**config.mk**
```make
export PLATFORM = asap7
export DESIGN_NAME = eth_hdr_parser_qinq_flat
export DESIGN_NICKNAME = d
export VERILOG_FILES = /design/src/rtl/eth_hdr_parser_qinq_if.sv /design/src/rtl/eth_hdr_parser_qinq.sv /design/src/flat_wrapper.sv
export SDC_FILE = /design/constraint.sdc
export NUM_CORES = 1
export LEC_CHECK = 0
export ABC_CLOCK_PERIOD_IN_PS = 820
export BUFFER_PORTS_ARGS = -buffer_cell BUFx2_ASAP7_75t_R
export CAP_MARGIN = 20
export CORE_MARGIN = 0.5
export CORE_UTILIZATION = 40
export CORNER = BC
export CTS_CLUSTER_SIZE = 10
export DETAILED_ROUTE_END_ITERATION = 7
export PLACE_DENSITY_LB_ADDON = 0.05
export SETUP_SLACK_MARGIN = 2.0
export SLEW_MARGIN = 20
export SYNTH_ARGS = -nofsm -noshare
export SYNTH_HDL_FRONTEND = slang
export SYNTH_SLANG_ARGS = --single-unit
```
**constraint.sdc**
```tcl
# times in ps, capacitances in fF
create_clock -name clk -period 820 [get_ports clk]
set_clock_uncertainty 20 [all_clocks]
set_input_delay 164 -clock clk [delete_from_list [all_inputs] [get_ports clk]]
set_output_delay 164 -clock clk [all_outputs]
set_load 10 [all_outputs]
```
**src/rtl/eth_hdr_parser_qinq_if.sv**
```systemverilog
// Stream input and metadata handshake bundle for eth_hdr_parser_qinq.
interface eth_hdr_parser_qinq_if #(
   parameter int DATA_BYTES = 4
);
   logic [8*DATA_BYTES-1:0] s_tdata;
   logic                    s_tvalid;
   logic                    s_tlast;
   logic                    s_tready;
   logic                    m_meta_valid;
   logic                    m_meta_ready;

   modport master (output s_tdata, s_tvalid, s_tlast, m_meta_ready,
                   input  s_tready, m_meta_valid);
   modport slave  (input  s_tdata, s_tvalid, s_tlast, m_meta_ready,
                   output s_tready, m_meta_valid);
endinterface

```
**src/rtl/eth_hdr_parser_qinq.sv**
```systemverilog
// Ethernet L2 header parser with stacked VLAN (QinQ) support.
// Optional statistics counters are enabled with macro ETH_PARSER_STATS_EN.
module eth_hdr_parser_qinq #(
   parameter int DATA_BYTES = 4,
   parameter int MAX_TAGS   = 2
) (
   input  logic        clk,
   input  logic        rst_n,
   eth_hdr_parser_qinq_if.slave bus,
   output logic [47:0] dest_mac,
   output logic [47:0] src_mac,
   output logic [15:0] ethertype,
   output logic [2:0]  vlan_count,
   output logic [11:0] outer_vid,
   output logic [11:0] inner_vid,
   output logic [4:0]  l2_header_len,
   output logic        is_ipv4,
   output logic        is_ipv6,
   output logic        is_arp,
   output logic        is_unknown,
`ifdef ETH_PARSER_STATS_EN
   output logic [31:0] stat_frames,
   output logic [31:0] stat_runts,
   output logic [31:0] stat_vlan_frames,
`endif
   output logic        runt_err
);
   typedef enum logic [1:0] {ST_HDR = 2'd0, ST_HOLD = 2'd1, ST_DRAIN = 2'd2} state_t;

   typedef struct packed {
      logic [47:0] dmac;
      logic [47:0] smac;
      logic [15:0] etype;
      logic [2:0]  vlan_count;
      logic [11:0] outer_vid;
      logic [11:0] inner_vid;
      logic [4:0]  hdr_len;
      logic        ipv4;
      logic        ipv6;
      logic        arp;
      logic        unknown;
      logic        runt;
   } meta_t;

   function automatic logic [3:0] classify(input logic [15:0] etype);
      case (etype)
         16'h0800: classify = 4'b1000;
         16'h86DD: classify = 4'b0100;
         16'h0806: classify = 4'b0010;
         default:  classify = 4'b0001;
      endcase
   endfunction

   state_t      r_state, w_state_nxt;
   meta_t       r_meta, w_meta_nxt;
   logic [4:0]  r_cnt, w_cnt_nxt, w_cnt_inc;
   logic [5:0]  w_sum, w_off, w_base, w_rel;
   logic [7:0]  r_type_hi, w_type_hi_nxt, w_byte;
   logic [3:0]  r_tci_hi, w_tci_hi_nxt;
   logic [15:0] w_type;
   logic [11:0] w_vid;
   logic        w_done, w_cplt, w_accept, r_last, r_meta_valid;

   assign w_accept         = bus.s_tvalid && bus.s_tready;
   assign bus.s_tready     = (r_state != ST_HOLD);
   assign bus.m_meta_valid = r_meta_valid;

   // Byte-serial header walk over the accepted beat; the type field moves 4 bytes per parsed tag
   always_comb begin
      w_meta_nxt    = r_meta;
      w_type_hi_nxt = r_type_hi;
      w_tci_hi_nxt  = r_tci_hi;
      w_done        = 1'b0;
      w_cplt        = 1'b0;
      w_off         = 6'd0;
      w_base        = 6'd12;
      w_rel         = 6'd0;
      w_byte        = 8'd0;
      w_type        = 16'd0;
      w_vid         = 12'd0;
      w_sum         = {1'b0, r_cnt} + 6'(DATA_BYTES);
      w_cnt_inc     = (w_sum > 6'd31) ? 5'd31 : w_sum[4:0];
      if (w_accept) begin
         w_cnt_nxt = bus.s_tlast ? 5'd0 : w_cnt_inc;
      end else begin
         w_cnt_nxt = r_cnt;
      end
      if ((r_state == ST_HDR) && w_accept) begin
         for (int b = 0; b < DATA_BYTES; b++) begin
            w_off  = {1'b0, r_cnt} + 6'(b);
            w_byte = bus.s_tdata[8*b +: 8];
            w_base = 6'd12 + {1'b0, w_meta_nxt.vlan_count, 2'b00};
            w_rel  = w_off - w_base;
            if (!w_done) begin
               for (int k = 0; k < 6; k++) begin
                  w_meta_nxt.dmac[8*(5-k) +: 8] = (w_off == 6'(k))     ? w_byte : w_meta_nxt.dmac[8*(5-k) +: 8];
                  w_meta_nxt.smac[8*(5-k) +: 8] = (w_off == 6'(k + 6)) ? w_byte : w_meta_nxt.smac[8*(5-k) +: 8];
               end
               // Offsets below the type field wrap to large w_rel values and fall to default
               case (w_rel)
                  6'd0: w_type_hi_nxt = w_byte;
                  6'd1: begin
                     w_type = {w_type_hi_nxt, w_byte};
                     if (((w_type == 16'h8100) || (w_type == 16'h88A8)) &&
                         (w_meta_nxt.vlan_count < 3'(MAX_TAGS))) begin
                        w_done = 1'b0;
                     end else begin
                        w_done                = 1'b1;
                        w_meta_nxt.etype      = w_type;
                        {w_meta_nxt.ipv4, w_meta_nxt.ipv6, w_meta_nxt.arp, w_meta_nxt.unknown} = classify(w_type);
                        w_meta_nxt.hdr_len    = 5'd14 + {w_meta_nxt.vlan_count, 2'b00};
                     end
                  end
                  6'd2: w_tci_hi_nxt = w_byte[3:0];
                  6'd3: begin
                     w_vid = {w_tci_hi_nxt, w_byte};
                     if (w_meta_nxt.vlan_count == 3'd0) begin
                        w_meta_nxt.outer_vid = w_vid;
                     end else begin
                        w_meta_nxt.outer_vid = w_meta_nxt.outer_vid;
                     end
                     w_meta_nxt.inner_vid  = w_vid;
                     w_meta_nxt.vlan_count = w_meta_nxt.vlan_count + 3'd1;
                  end
                  default: w_done = 1'b0;
               endcase
            end else begin
               w_done = 1'b1;
            end
         end
         if (!w_done && bus.s_tlast) begin
            w_meta_nxt.runt    = 1'b1;
            w_meta_nxt.unknown = 1'b1;
            w_meta_nxt.hdr_len = w_cnt_inc;
         end else begin
            w_meta_nxt.runt    = w_meta_nxt.runt;
         end
         w_cplt = w_done || bus.s_tlast;
      end else if ((r_state == ST_HOLD) && bus.m_meta_ready) begin
         w_meta_nxt    = '0;
         w_type_hi_nxt = 8'd0;
         w_tci_hi_nxt  = 4'd0;
      end else begin
         w_cplt = 1'b0;
      end
   end

   // Next-state logic
   always_comb begin
      w_state_nxt = r_state;
      case (r_state)
         ST_HDR: begin
            if (w_cplt) w_state_nxt = ST_HOLD;
            else        w_state_nxt = ST_HDR;
         end
         ST_HOLD: begin
            if (bus.m_meta_ready) w_state_nxt = r_last ? ST_HDR : ST_DRAIN;
            else                  w_state_nxt = ST_HOLD;
         end
         ST_DRAIN: begin
            if (w_accept && bus.s_tlast) w_state_nxt = ST_HDR;
            else                         w_state_nxt = ST_DRAIN;
         end
         default: w_state_nxt = ST_HDR;
      endcase
   end

   // State, metadata and parse-context registers
   always_ff @(posedge clk or negedge rst_n) begin
      if (!rst_n) begin
         r_state      <= ST_HDR;
         r_meta       <= '0;
         r_cnt        <= 5'd0;
         r_type_hi    <= 8'd0;
         r_tci_hi     <= 4'd0;
         r_last       <= 1'b0;
         r_meta_valid <= 1'b0;
      end else begin
         r_state      <= w_state_nxt;
         r_meta       <= w_meta_nxt;
         r_cnt        <= w_cnt_nxt;
         r_type_hi    <= w_type_hi_nxt;
         r_tci_hi     <= w_tci_hi_nxt;
         r_last       <= w_cplt ? bus.s_tlast : r_last;
         r_meta_valid <= (w_state_nxt == ST_HOLD);
      end
   end

`ifdef ETH_PARSER_STATS_EN
   logic [31:0] r_stat_frames, r_stat_runts, r_stat_vlan;

   // Saturating per-acceptance statistics
   always_ff @(posedge clk or negedge rst_n) begin
      if (!rst_n) begin
         r_stat_frames <= 32'd0;
         r_stat_runts  <= 32'd0;
         r_stat_vlan   <= 32'd0;
      end else if ((r_state == ST_HOLD) && bus.m_meta_ready) begin
         if (r_stat_frames != 32'hFFFF_FFFF) r_stat_frames <= r_stat_frames + 32'd1;
         if (r_meta.runt && (r_stat_runts != 32'hFFFF_FFFF)) r_stat_runts <= r_stat_runts + 32'd1;
         if ((r_meta.vlan_count != 3'd0) && (r_stat_vlan != 32'hFFFF_FFFF)) r_stat_vlan <= r_stat_vlan + 32'd1;
      end
   end

   assign stat_frames      = r_stat_frames;
   assign stat_runts       = r_stat_runts;
   assign stat_vlan_frames = r_stat_vlan;
`endif

   assign dest_mac      = r_meta.dmac;
   assign src_mac       = r_meta.smac;
   assign ethertype     = r_meta.etype;
   assign vlan_count    = r_meta.vlan_count;
   assign outer_vid     = r_meta.outer_vid;
   assign inner_vid     = r_meta.inner_vid;
   assign l2_header_len = r_meta.hdr_len;
   assign is_ipv4       = r_meta.ipv4;
   assign is_ipv6       = r_meta.ipv6;
   assign is_arp        = r_meta.arp;
   assign is_unknown    = r_meta.unknown;
   assign runt_err      = r_meta.runt;
endmodule
```
**src/flat_wrapper.sv**
```systemverilog
// flat-port wrapper written by rule: the top's interface ports become plain ports
module eth_hdr_parser_qinq_flat 
#(
   parameter int DATA_BYTES = 4,
   parameter int MAX_TAGS   = 2
)
  (clk, rst_n, dest_mac, src_mac, ethertype, vlan_count, outer_vid, inner_vid, l2_header_len, is_ipv4, is_ipv6, is_arp, is_unknown, runt_err, bus_s_tdata, bus_s_tvalid, bus_s_tlast, bus_m_meta_ready, bus_s_tready, bus_m_meta_valid);
  eth_hdr_parser_qinq_if #(.DATA_BYTES(DATA_BYTES)) bus_i ();
  input  logic clk;
  input  logic rst_n;
  output logic [47:0] dest_mac;
  output logic [47:0] src_mac;
  output logic [15:0] ethertype;
  output logic [2:0] vlan_count;
  output logic [11:0] outer_vid;
  output logic [11:0] inner_vid;
  output logic [4:0] l2_header_len;
  output logic is_ipv4;
  output logic is_ipv6;
  output logic is_arp;
  output logic is_unknown;
  output logic runt_err;
  input wire logic [$bits(bus_i.s_tdata)-1:0] bus_s_tdata;
  input wire logic [$bits(bus_i.s_tvalid)-1:0] bus_s_tvalid;
  input wire logic [$bits(bus_i.s_tlast)-1:0] bus_s_tlast;
  input wire logic [$bits(bus_i.m_meta_ready)-1:0] bus_m_meta_ready;
  output wire logic [$bits(bus_i.s_tready)-1:0] bus_s_tready;
  output wire logic [$bits(bus_i.m_meta_valid)-1:0] bus_m_meta_valid;
  assign bus_i.s_tdata = bus_s_tdata;
  assign bus_i.s_tvalid = bus_s_tvalid;
  assign bus_i.s_tlast = bus_s_tlast;
  assign bus_i.m_meta_ready = bus_m_meta_ready;
  assign bus_s_tready = bus_i.s_tready;
  assign bus_m_meta_valid = bus_i.m_meta_valid;
  eth_hdr_parser_qinq #(.DATA_BYTES(DATA_BYTES), .MAX_TAGS(MAX_TAGS)) u_core (.clk(clk), .rst_n(rst_n), .bus(bus_i), .dest_mac(dest_mac), .src_mac(src_mac), .ethertype(ethertype), .vlan_count(vlan_count), .outer_vid(outer_vid), .inner_vid(inner_vid), .l2_header_len(l2_header_len), .is_ipv4(is_ipv4), .is_ipv6(is_ipv6), .is_arp(is_arp), .is_unknown(is_unknown), .runt_err(runt_err));
endmodule
```
==> flow_summary_export.csv, run 1 <==
group,metric,value,unit
critical_path,slowest_stage,"DFFASRHQNx1",
synthesis,syn_area,232,sq um
die,num_rows,89,
drt,routedWlPerCell,3.94,microns
timing,maxSlewViolCount,0,
die,design.core.area,577,sq um
cts,cts_buffers,17,
synthesis,synth_warnings,1,
synthesis,synth_cell_types,47,
synthesis,ys_seq_area_share,27.6,%
cts,cts_resized,0,
cells_and_area,diodes,0,
timing,fmax,1290,MHz
critical_path,endpoint_kind,"flip-flop",
synthesis,synthArstFlopShare,100,%
cts,cts_tree,"done",
global_routing,grt_use_total,16.7,%
critical_path,worstSetupPathType,"flip-flop to flip-flop",
drt,dr_wl_m4,1220,microns
cts,path_clk_slew,12,ps
cts,ctsHoldBuffers,0,
critical_path,slowest_delay,75,ps
cts,cts_setup_buffers,0,
critical_path,reg2reg_slack,46,ps
die,die_w,25.1,microns
timing,max-slew-margin-rel,29.6,%
synthesis,ys_ff_latch,169,
die,fp.dieArea,629,sq um
drt,first_iter_violations,857,
cells_and_area,num-nets-final,2118,
placed_design,pre_cts_slack,56.6,ps
placed_design,dp_cells,2236,
drt,vias_per_cell,10.0,
placed_design,gp_routability_congestion,0.609,
drt,m3_length,4490,microns
drt,dr.pass1.iters,5,
die,die_height,25.1,microns
timing,finalSetupTns,0,ps
drt,vias,22690,
power_and_ir_drop,ir_worst_vdd,2090,uV
hold_path,hold_path.class,"flip-flop to flip-flop",
synthesis,yosysMostFrequentCell,"INVx1",
drt,drc,0,
cts,cts_max_path_buffers,2,
critical_path,cp_max_fo,30,
global_routing,overflow,0,
drt,drt-m2-wl,2950,microns
placed_design,place_hpwl,5570,microns
timing,period_minus_slack,774,ps
cts,cts-root-buf,"BUFx8",
synthesis,yosys-top-cells-area,"DFFASRHQNx1 28%, AO221x1 11%, OA211x2 10%, BUFx2 6.4%, AO32x1 5.8%",
cts,h-tree-depth,4,
timing,min_period_over_period,94.4,%
timing,final-hold-violation-count,0,
critical_path,cp-start-kind,"flip-flop",
outcome,outcome,"complete, no violations",
cts,clk_latency,65,ps
timing,worst_pin_slew,225,ps
cells_and_area,fin_cells,2268,
timing,rsz0062_at_grt,"no",
global_routing,grt_pass1_wl,12300,microns
global_routing,grt_max_degree,98,
drt,finalWirelength,8950,microns
flow_run,maxCapViolCount,0,
synthesis,synth_common_cells,"238 x INVx1, 208 x OA211x2, 205 x BUFx2",
placed_design,port_buffers,187,
power_and_ir_drop,power_density,11100,nW/um^2
cts,cts.sinks,169,
synthesis,syn_inst,1901,
synthesis,synth_top_area_cell,"DFFASRHQNx1",
synthesis,yosysTopAreaCellShare,27.6,%
die,initial_core_util,40.2,%
cells_and_area,drive_above_1_share,34.9,%
power_and_ir_drop,power.leakage,0.140,uW
critical_path,crit_arrival,802,ps
synthesis,avgSynthCellArea,0.122,sq um
synthesis,ys.flop_type,"DFFASRHQNx1",
die,ioPinCount,188,
global_routing,grt_pass1_vias,18278,
timing,setup_viol,0,
drt,drt.antenna.violating_nets,0,
timing,layout_setup_ws,45.7,ps
critical_path,worst_ep_required_time,847,ps
cells_and_area,syn2layout_area_growth,8.13,%
[metrics by stage]
stage          instance area (sq um)  util, %  total power [uW]  hold slack [ps]
2_1_floorplan                    239        -              2150             16.9
3_3_place_gp                     243     42.1              2400             18.5
3_5_place_dp                     243     42.1              2400             19.4
4_1_cts                          250     43.4              2770             19.7
5_1_grt                          251     43.4              2860             20.9
6_report                         251     43.4              2790             19.9
[layout by cell type (no fill, tap or decap), types with 8 or more instances in the layout]
| cell type | instances |
|---|---|
| BUFx16f | 17 |
| OA211x2 | 208 |
| OR4x1 | 13 |
| BUFx3 | 28 |
| AO21x1 | 115 |
| TIEHIx1 | 169 |
| OR2x2 | 64 |
| AO32x1 | 116 |
| NOR2x1 | 32 |
| OR3x1 | 51 |
| DFFASRHQNx1 | 169 |
| AOI21x1 | 14 |
| AND5x1 | 8 |
| OA21x2 | 38 |
| AO221x1 | 168 |
| AND4x1 | 18 |
| AND2x2 | 116 |
| NAND2x1 | 133 |
| BUFx2 | 189 |
| INVx1 | 238 |
| OAI21x1 | 21 |
| AO22x1 | 22 |
| XNOR2x2 | 13 |
| OR5x1 | 8 |
| AND3x1 | 44 |
[kinds of logic after synthesis]
kind of cell             after synthesis  share of synthesized area [%]
AO/OA/AOI/OAI                        745                           39.2
AND/OR/NAND/NOR                      502                           19.8
buffers and inverters                464                           12.0
flip-flops                           169                           27.6
XOR/XNOR                              17                           1.18
adder cells (fa/ha/maj)                3                          0.264
other                                  1                         0.0189
[flip-flops by register name, indices dropped and copies added, names as in the netlist, 5 cells and up]
register              cells
u_core.src_mac           48
u_core.r_type_hi          8
u_core.inner_vid         12
u_core.outer_vid         12
u_core.r_cnt              5
u_core.dest_mac          48
u_core.ethertype         16
u_core.l2_header_len      5
[routing by layer]
metal	share of wire [%]	vias up	global-route usage, %
M6	0.034	6	0
M7	0.089	-	0.0809
M4	14	328	4.27
M2	33	12620	38.1
M3	50	2485	35.1
M5	3.0	6	3.43
M1	-	7245	-
[final timing paths]
| path | startpoint | endpoint | cells after the start |
|---|---|---|---|
| setup reg to reg | u_core.r_cnt[3]$_DFFE_PN0P_ | u_core.outer_vid[6]$_DFFE_PN0P_ | 26 |
| setup / recovery | u_core.r_cnt[3]$_DFFE_PN0P_ | u_core.outer_vid[6]$_DFFE_PN0P_ | 26 |
| hold reg to reg | u_core.ethertype[6]$_DFFE_PN0P_ | u_core.ethertype[6]$_DFFE_PN0P_ | 1 |
| min in group asynchronous | rst_n | u_core.dest_mac[26]$_DFFE_PN0P_ | 1 |
| hold / removal | u_core.ethertype[6]$_DFFE_PN0P_ | u_core.ethertype[6]$_DFFE_PN0P_ | 1 |
| max in group asynchronous | rst_n | u_core.is_unknown$_DFFE_PN0P_ | 2 |
[power breakdown]
part	total, uW	internal [uW]	leakage (uW)	switching [uW]
logic	1940	793	0.115	1140
clock network	367	217	0.00660	150
registers	487	421	0.0180	66.0
[critical path, delay by kind of cell (launching register included)]
| kind | cells | cell delay (ps) |
|---|---|---|
| compound gates | 9 | 264 |
| xor+xnor | 2 | 75 |
| fa+ha+maj | 2 | 59 |
| buf+inv | 1 | 26 |
| flops | 1 | 75 |
| simple gates | 12 | 226 |
[final cells by class]
| cell class | count | area [sq um] |
|---|---|---|
| Tap cell | 178 | 5.19 |
| Sequential cell | 169 | 64.1 |
| Timing Repair Buffer | 215 | 16.3 |
| Clock buffer | 23 | 6.11 |
| Inverter | 239 | 10.5 |
| Fill cell | 3020 | 327 |
| Tie cell | 169 | 7.39 |
| Clock inverter | 8 | 0.948 |
| Multi-Input combinational cell | 1267 | 140 |
(Power assumes the default switching activity.)
==> inputs of run 2 (changes only) <==
--- a/config.mk
+++ b/config.mk
@@ -5,6 +5,7 @@
 export SDC_FILE = /design/constraint.sdc
 export NUM_CORES = 1
 export LEC_CHECK = 0
+export ABC_AREA = 1
 export ABC_CLOCK_PERIOD_IN_PS = 820
 export BUFFER_PORTS_ARGS = -buffer_cell BUFx2_ASAP7_75t_R
 export CAP_MARGIN = 20
@@ -13,6 +14,7 @@
 export CORNER = BC
 export CTS_CLUSTER_SIZE = 10
 export DETAILED_ROUTE_END_ITERATION = 7
+export GPL_TIMING_DRIVEN = 0
 export PLACE_DENSITY_LB_ADDON = 0.05
 export SETUP_SLACK_MARGIN = 2.0
 export SLEW_MARGIN = 20
==> run 2 against run 1 <==
Compared with the run above: utilization is 2.4 points higher; highest routed layer unchanged; setup slack gained 77 ps; global-route usage grew 0.38 points; sequential power up 2%; sequential share of layout area down 3.4 points; via count is 4.2% higher; critical endpoint is now u_core.inner_vid[1]$_DFFE_PN0P_; largest cell class unchanged; final cell count rose by 25%; non-clock buffer count up 156.
==> flow_summary_export.csv, run 2 <==
group,metric,value,unit
outcome,outcome,"complete, no violations",
global_routing,overflow,0,
critical_path,worst_ep_required_time,846,ps
die,num_rows,93,
placed_design,port_buffers,177,
cells_and_area,diodes,0,
critical_path,crit_start,"u_core.vlan_count[1]$_DFFE_PN0P_",
synthesis,yosysMostFrequentCell,"AO21x1",
timing,worst_pin_slew,156,ps
critical_path,r2r_start,"u_core.vlan_count[1]$_DFFE_PN0P_",
hold_path,worstHoldStart,"u_core.ethertype[5]$_DFFE_PN0P_",
cts,h-tree-depth,4,
cells_and_area,syn2layout_area_growth,14.0,%
critical_path,cp-start-kind,"flip-flop",
cts,cts-root-buf,"BUFx8",
synthesis,syn_inst,2225,
synthesis,synth_warnings,1,
global_routing,grt-busiest-layer,"M2",
cts,path_clk_slew,13,ps
die,fp.dieArea,685,sq um
synthesis,avgSynthCellArea,0.114,sq um
global_routing,grtUsagem3,35.5,%
drt,first_iter_violations,545,
power_and_ir_drop,fin_total_pwr,2940,uW
timing,fmax,1430,MHz
placed_design,dp_cells,2806,
drt,dr.pass1.iters,5,
timing,min_period_over_period,85.1,%
critical_path,slowest_stage,"FAx1",
timing,max-slew-margin-rel,51.4,%
global_routing,grt_pass1_wl,13500,microns
placed_design,gp_routability_congestion,0.638,
cells_and_area,drive_above_1_share,23.3,%
critical_path,slowest_delay,54,ps
cells_and_area,mostFrequentLayoutCells,"390 x AO21x1, 346 x BUFx2, 280 x INVx1, 262 x NAND2x1, 171 x NOR2x1",
power_and_ir_drop,power_density,10200,nW/um^2
cells_and_area,fin_cells,2838,
synthesis,ys.flop_type,"DFFASRHQNx1",
critical_path,critPathBufInv,7,
synthesis,ys_ff_latch,169,
timing,period_minus_slack,698,ps
critical_path,path_common_cell,"INVx1",
cells_and_area,fillCellCount,3529,
cts,clk_latency,64,ps
global_routing,grt_util_m4,5.24,%
timing,final-hold-violation-count,0,
drt,finalWirelength,9810,microns
power_and_ir_drop,ir_worst_vdd,2490,uV
cts,cts_tree,"done",
global_routing,grt_max_degree,65,
timing,maxSlewViolCount,0,
die,die_w,26.2,microns
drt,routedWlPerCell,3.46,microns
die,ioPinCount,188,
cts,cts_resized,0,
timing,finalSetupTns,0,ps
cts,ctsHoldBuffers,0,
drt,vias_per_cell,8.33,
critical_path,crit_family,"simple AND/OR/NAND/NOR gates",
drt,drc,0,
die,design.core.area,631,sq um
critical_path,cp_max_fo,10,
cts,cts_buffers,17,
synthesis,synth_top_area_cell,"DFFASRHQNx1",
global_routing,grt_pass1_vias,20307,
cts,cts_setup_buffers,0,
synthesis,yosys-top-cells-area,"DFFASRHQNx1 25%, AO21x1 13%, NAND2x1 9.0%, NOR2x1 5.9%, OAI21x1 5.7%",
cells_and_area,layout_commonest_cell,"AO21x1",
placed_design,place_hpwl,7380,microns
drt,drt.antenna.violating_nets,0,
die,initial_core_util,40.2,%
power_and_ir_drop,power.leakage,0.170,uW
die,die_height,26.2,microns
timing,setup_viol,0,
synthesis,synthArstFlopShare,100,%
drt,vias,23646,
global_routing,gr-usage-m2,37.6,%
cells_and_area,num-nets-final,2632,
timing,rsz0062_at_grt,"no",
synthesis,synth_cell_types,42,
cells_and_area,finish.instance_area,289,sq um
cts,cts.sinks,169,
global_routing,grt_use_total,17.1,%
placed_design,placed_cell_area,282,sq um
synthesis,synth_common_cells,"390 x AO21x1, 280 x INVx1, 262 x NAND2x1",
synthesis,yosysTopAreaCellShare,25.3,%
critical_path,crit_arrival,724,ps
synthesis,syn_area,254,sq um
hold_path,hold_path.class,"flip-flop to flip-flop",
cells_and_area,multi_input_area,162,sq um
critical_path,worstSetupPathType,"flip-flop to flip-flop",
flow_run,maxCapViolCount,0,
cells_and_area,regArea,64.1,sq um
cts,cts_max_path_buffers,2,
synthesis,ys_seq_area_share,25.3,%
critical_path,endpoint_kind,"flip-flop",
[run 2: cell types whose count changed in the layout (fill, tap and decap cells not counted), moves of 42 or more]
cell | previous run | this run
AO21x1 | 115 | 390
OA211x2 | 208 | 37
BUFx2 | 189 | 346
AO221x1 | 168 | 17
NOR2x1 | 32 | 171
NAND2x1 | 133 | 262
OAI21x1 | 21 | 125
OR2x2 | 64 | 3
AOI21x1 | 14 | 72
AND3x1 | 44 | 101
AND2x2 | 116 | 64
OR3x1 | 51 | 4
INVx1 | 238 | 280
[run 2: stage by stage]
| step | util [%] | worst slack, ps | hold WS [ps] |
|---|---|---|---|
| 2_1_floorplan | - | 184 | 15.8 |
| 3_5_place_dp | 44.7 | 105 | 18.9 |
| 5_1_grt | 45.9 | 98.9 | 20.0 |
| 4_1_cts | 45.9 | 131 | 19.4 |
| 3_3_place_gp | 44.5 | 109 | 18.5 |
| 6_report | 45.9 | 122 | 19.2 |
[run 2: report_power, final]
| group | total, uW | internal, uW | switching (uW) |
|---|---|---|---|
| logic | 2060 | 729 | 1340 |
| registers | 497 | 418 | 78.5 |
| clock network | 375 | 220 | 156 |
[run 2: logic make-up after synthesis]
| group | after synthesis | share of synthesized area (%) |
|---|---|---|
| flip-flops | 169 | 25.3 |
| buffers and inverters | 480 | 10.9 |
| AND/OR/NAND/NOR | 722 | 27.6 |
| adder cells (fa/ha/maj) | 3 | 0.241 |
| AO/OA/AOI/OAI | 829 | 34.6 |
| other | 1 | 0.0172 |
| XOR/XNOR | 21 | 1.33 |
[run 2: path summary, 6_finish.rpt]
| kind | end | slack [ps] | cells past startpoint |
|---|---|---|---|
| max | u_core.inner_vid[1]$_DFFE_PN0P_ | 122 | 27 |
| min | u_core.ethertype[5]$_DFFE_PN0P_ | 19 | 1 |
| max reg2reg | u_core.inner_vid[1]$_DFFE_PN0P_ | 122 | 27 |
| min reg2reg | u_core.ethertype[5]$_DFFE_PN0P_ | 19 | 1 |
| max in group asynchronous | u_core.vlan_count[2]$_DFFE_PN0P_ | 594 | 3 |
| min in group asynchronous | u_core.src_mac[28]$_DFFE_PN0P_ | 76 | 1 |
[run 2: area by class of cell]
| type | instances | share of cell area, % |
|---|---|---|
| Timing Repair Buffer | 180 | 4.81 |
| Multi-Input combinational cell | 1575 | 56.0 |
| Buffer | 191 | 5.13 |
| Tap cell | 233 | 2.35 |
| Sequential cell | 169 | 22.2 |
| Inverter | 289 | 4.44 |
| Clock inverter | 11 | 0.509 |
| Tie cell | 169 | 2.56 |
| Clock buffer | 21 | 2.08 |
[run 2: routing by layer]
metal / vias to the layer above / wire length [microns] / share of wire [%]
M1: 8138 / - / -
M2: 13198 / 3410 / 35
M3: 2023 / 4880 / 50
M4: 276 / 1140 / 12
M5: 7 / 352 / 3.6
M6: 4 / 2 / 0.020
M7: - / 21 / 0.21
[run 2: worst reg2reg max path, delay by kind of cell (launching register included)]
kind / cells / stage delay (ps)
AND/OR/NAND/NOR: 12 / 246
buffers and inverters: 7 / 142
XOR/XNOR: 3 / 91
adder cells (fa/ha/maj): 2 / 70
AO/OA/AOI/OAI: 3 / 58
flip-flops: 1 / 54
==> inputs of run 3 (changes only) <==
--- a/config.mk
+++ b/config.mk
@@ -12,6 +12,7 @@
 export CORE_MARGIN = 0.5
 export CORE_UTILIZATION = 40
 export CORNER = BC
+export CTS_BUF_LIST = BUFx8_ASAP7_75t_R
 export CTS_CLUSTER_SIZE = 10
 export DETAILED_ROUTE_END_ITERATION = 7
 export GPL_TIMING_DRIVEN = 0
==> run 3 against run 2 <==
Compared with the run above: sequential share of layout area increased by 0.21 points; hold slack got worse by 0.061 ps; first-iteration DRC count increased by 5.9%; maximum frequency increased by 0.23%; die area unchanged; via count increased by 0.27%; clock power decreased by 34%; sequential cell count unchanged; non-clock buffer count unchanged; register-to-register slack improved by 2 ps; critical endpoint is now u_core.r_type_hi[7]$_DFFE_PN0P_; largest power group unchanged.
==> flow_summary_export.csv, run 3 (same netlist as run 2, synthesis figures left out) <==
group,metric,value,unit
cells_and_area,mostFrequentLayoutCells,"390 x AO21x1, 345 x BUFx2, 281 x INVx1, 262 x NAND2x1, 171 x NOR2x1",
drt,drt.antenna.violating_nets,0,
cts,cts_buffers,17,
placed_design,placed_cell_area,282,sq um
placed_design,pre_cts_slack,105,ps
critical_path,crit_start,"u_core.vlan_count[1]$_DFFE_PN0P_",
power_and_ir_drop,power_density,9800,nW/um^2
global_routing,grt_max_degree,65,
critical_path,crit_arrival,714,ps
die,design.core.area,631,sq um
global_routing,grt_pass1_wl,13500,microns
die,ioPinCount,188,
timing,max-slew-margin-rel,55.1,%
critical_path,worstSetupPathType,"flip-flop to flip-flop",
cells_and_area,syn2layout_area_growth,12.9,%
drt,vias_per_cell,8.35,
cells_and_area,fillCellCount,3546,
cells_and_area,drive_above_1_share,23.2,%
timing,min_period_over_period,84.9,%
timing,final-hold-violation-count,0,
cells_and_area,finish.instance_area,286,sq um
global_routing,grt_pass1_vias,20339,
drt,drt-m2-wl,3420,microns
drt,vias,23711,
timing,rsz0062_at_grt,"no",
cells_and_area,num-nets-final,2632,
timing,setup_viol,0,
global_routing,overflow,0,
die,die_w,26.2,microns
cts,cts_tree,"done",
die,num_rows,93,
drt,first_iter_violations,577,
die,die_height,26.2,microns
cts,ctsHoldBuffers,0,
placed_design,gp_routability_congestion,0.638,
critical_path,cp-start-kind,"flip-flop",
cells_and_area,layout_commonest_cell,"AO21x1",
outcome,outcome,"complete, no violations",
cells_and_area,post-route-util,45.4,%
flow_run,maxCapViolCount,0,
drt,drc,0,
power_and_ir_drop,power.leakage,0.166,uW
timing,worst_pin_slew,144,ps
cts,cts_setup_buffers,0,
critical_path,r2r_start,"u_core.vlan_count[1]$_DFFE_PN0P_",
global_routing,grt_use_total,17.1,%
cts,cts.sinks,169,
cts,h-tree-depth,4,
cts,path_clk_slew,16,ps
power_and_ir_drop,ir_worst_vdd,2470,uV
drt,m3_length,4890,microns
drt,finalWirelength,9800,microns
critical_path,endpoint_kind,"flip-flop",
cts,cts_max_path_buffers,2,
placed_design,port_buffers,177,
cts,cts_resized,0,
critical_path,worst_ep_required_time,838,ps
placed_design,place_hpwl,7380,microns
power_and_ir_drop,fin_total_pwr,2810,uW
drt,top_layer,"M7",
drt,routedWlPerCell,3.45,microns
timing,finalSetupTns,0,ps
drt,dr.pass1.iters,4,
cts,clk_latency,54,ps
hold_path,worstHoldStart,"u_core.ethertype[5]$_DFFE_PN0P_",
drt,dr_wl_m4,1120,microns
hold_path,hold_path.class,"flip-flop to flip-flop",
timing,layout_setup_ws,124,ps
critical_path,cp_max_fo,10,
die,initial_core_util,40.2,%
timing,period_minus_slack,696,ps
cts,cts-root-buf,"BUFx8",
die,fp.dieArea,685,sq um
timing,fmax,1440,MHz
cells_and_area,diodes,0,
timing,maxSlewViolCount,0,
run 3: cell types whose count changed in the layout (fill, tap and decap cells not counted), sizes merged:
cell	previous run	this run
INV	298	301
BUF	392	389
run 3: path summary, 6_finish.rpt:
check | to | slack, ps | depth (start not counted)
max in group asynchronous | u_core.vlan_count[2]$_DFFE_PN0P_ | 585 | 3
setup / recovery | u_core.r_type_hi[7]$_DFFE_PN0P_ | 124 | 27
hold / removal | u_core.ethertype[5]$_DFFE_PN0P_ | 19 | 1
hold reg to reg | u_core.ethertype[5]$_DFFE_PN0P_ | 19 | 1
min in group asynchronous | u_core.src_mac[28]$_DFFE_PN0P_ | 86 | 1
setup reg to reg | u_core.r_type_hi[7]$_DFFE_PN0P_ | 124 | 27
run 3: worst max-delay path, cell delays in order, from the launching register on:
cell	delay, ps
DFFASRHQNx1	54
BUFx4f	27
NAND2x2	16
XNOR2x2	33
NAND3x2	27
NAND2x1	20
NAND2x2	21
XOR2x2	27
FAx1	54
INVx1	16
OAI21x1	26
NOR2x2	21
INVx1	29
AND2x2	27
NOR2x1	15
XNOR2x2	30
NAND2x1	11
INVx1	10
FAx1	16
INVx1	12
AND2x2	16
OR3x1	25
INVx1	9
AND3x1	19
NAND2x1	19
BUFx2	35
AO21x1	23
OAI22x1	8
run 3: layer usage:
metal  track usage, %  vias to the layer above
M3               35.7                     2002
M1                  -                     8138
M6              0.206                       11
M7              0.436                        -
M2               37.4                    13269
M4               5.27                      280
M5               4.20                       11
run 3: layout make-up:
type / count / area, sq um / share of cell area, %
buffer: 191 / 14.8 / 5.18
clock buffer: 18 / 3.15 / 1.10
clock inverter: 14 / 1.63 / 0.570
inverter: 289 / 12.8 / 4.48
multi-input combinational: 1575 / 162 / 56.5
sequential: 169 / 64.1 / 22.4
tap: 233 / 6.79 / 2.37
tie: 169 / 7.39 / 2.58
timing repair buffer: 180 / 13.9 / 4.86
run 3: power breakdown:
| part | total [uW] | internal [uW] | switching, uW | leakage, uW |
|---|---|---|---|---|
| logic | 2060 | 729 | 1340 | 0.145 |
| registers | 496 | 417 | 78.5 | 0.0179 |
| clock network | 247 | 110 | 137 | 0.00362 |
| total | 2810 | 1260 | 1550 | 0.166 |
run 3: stage by stage:
stage	cells	hold WS, ps
2_1_floorplan	2393	15.8
3_3_place_gp	2803	18.5
3_5_place_dp	2806	18.9
4_1_cts	2838	19.3
5_1_grt	2838	20.1
6_report	2838	19.1
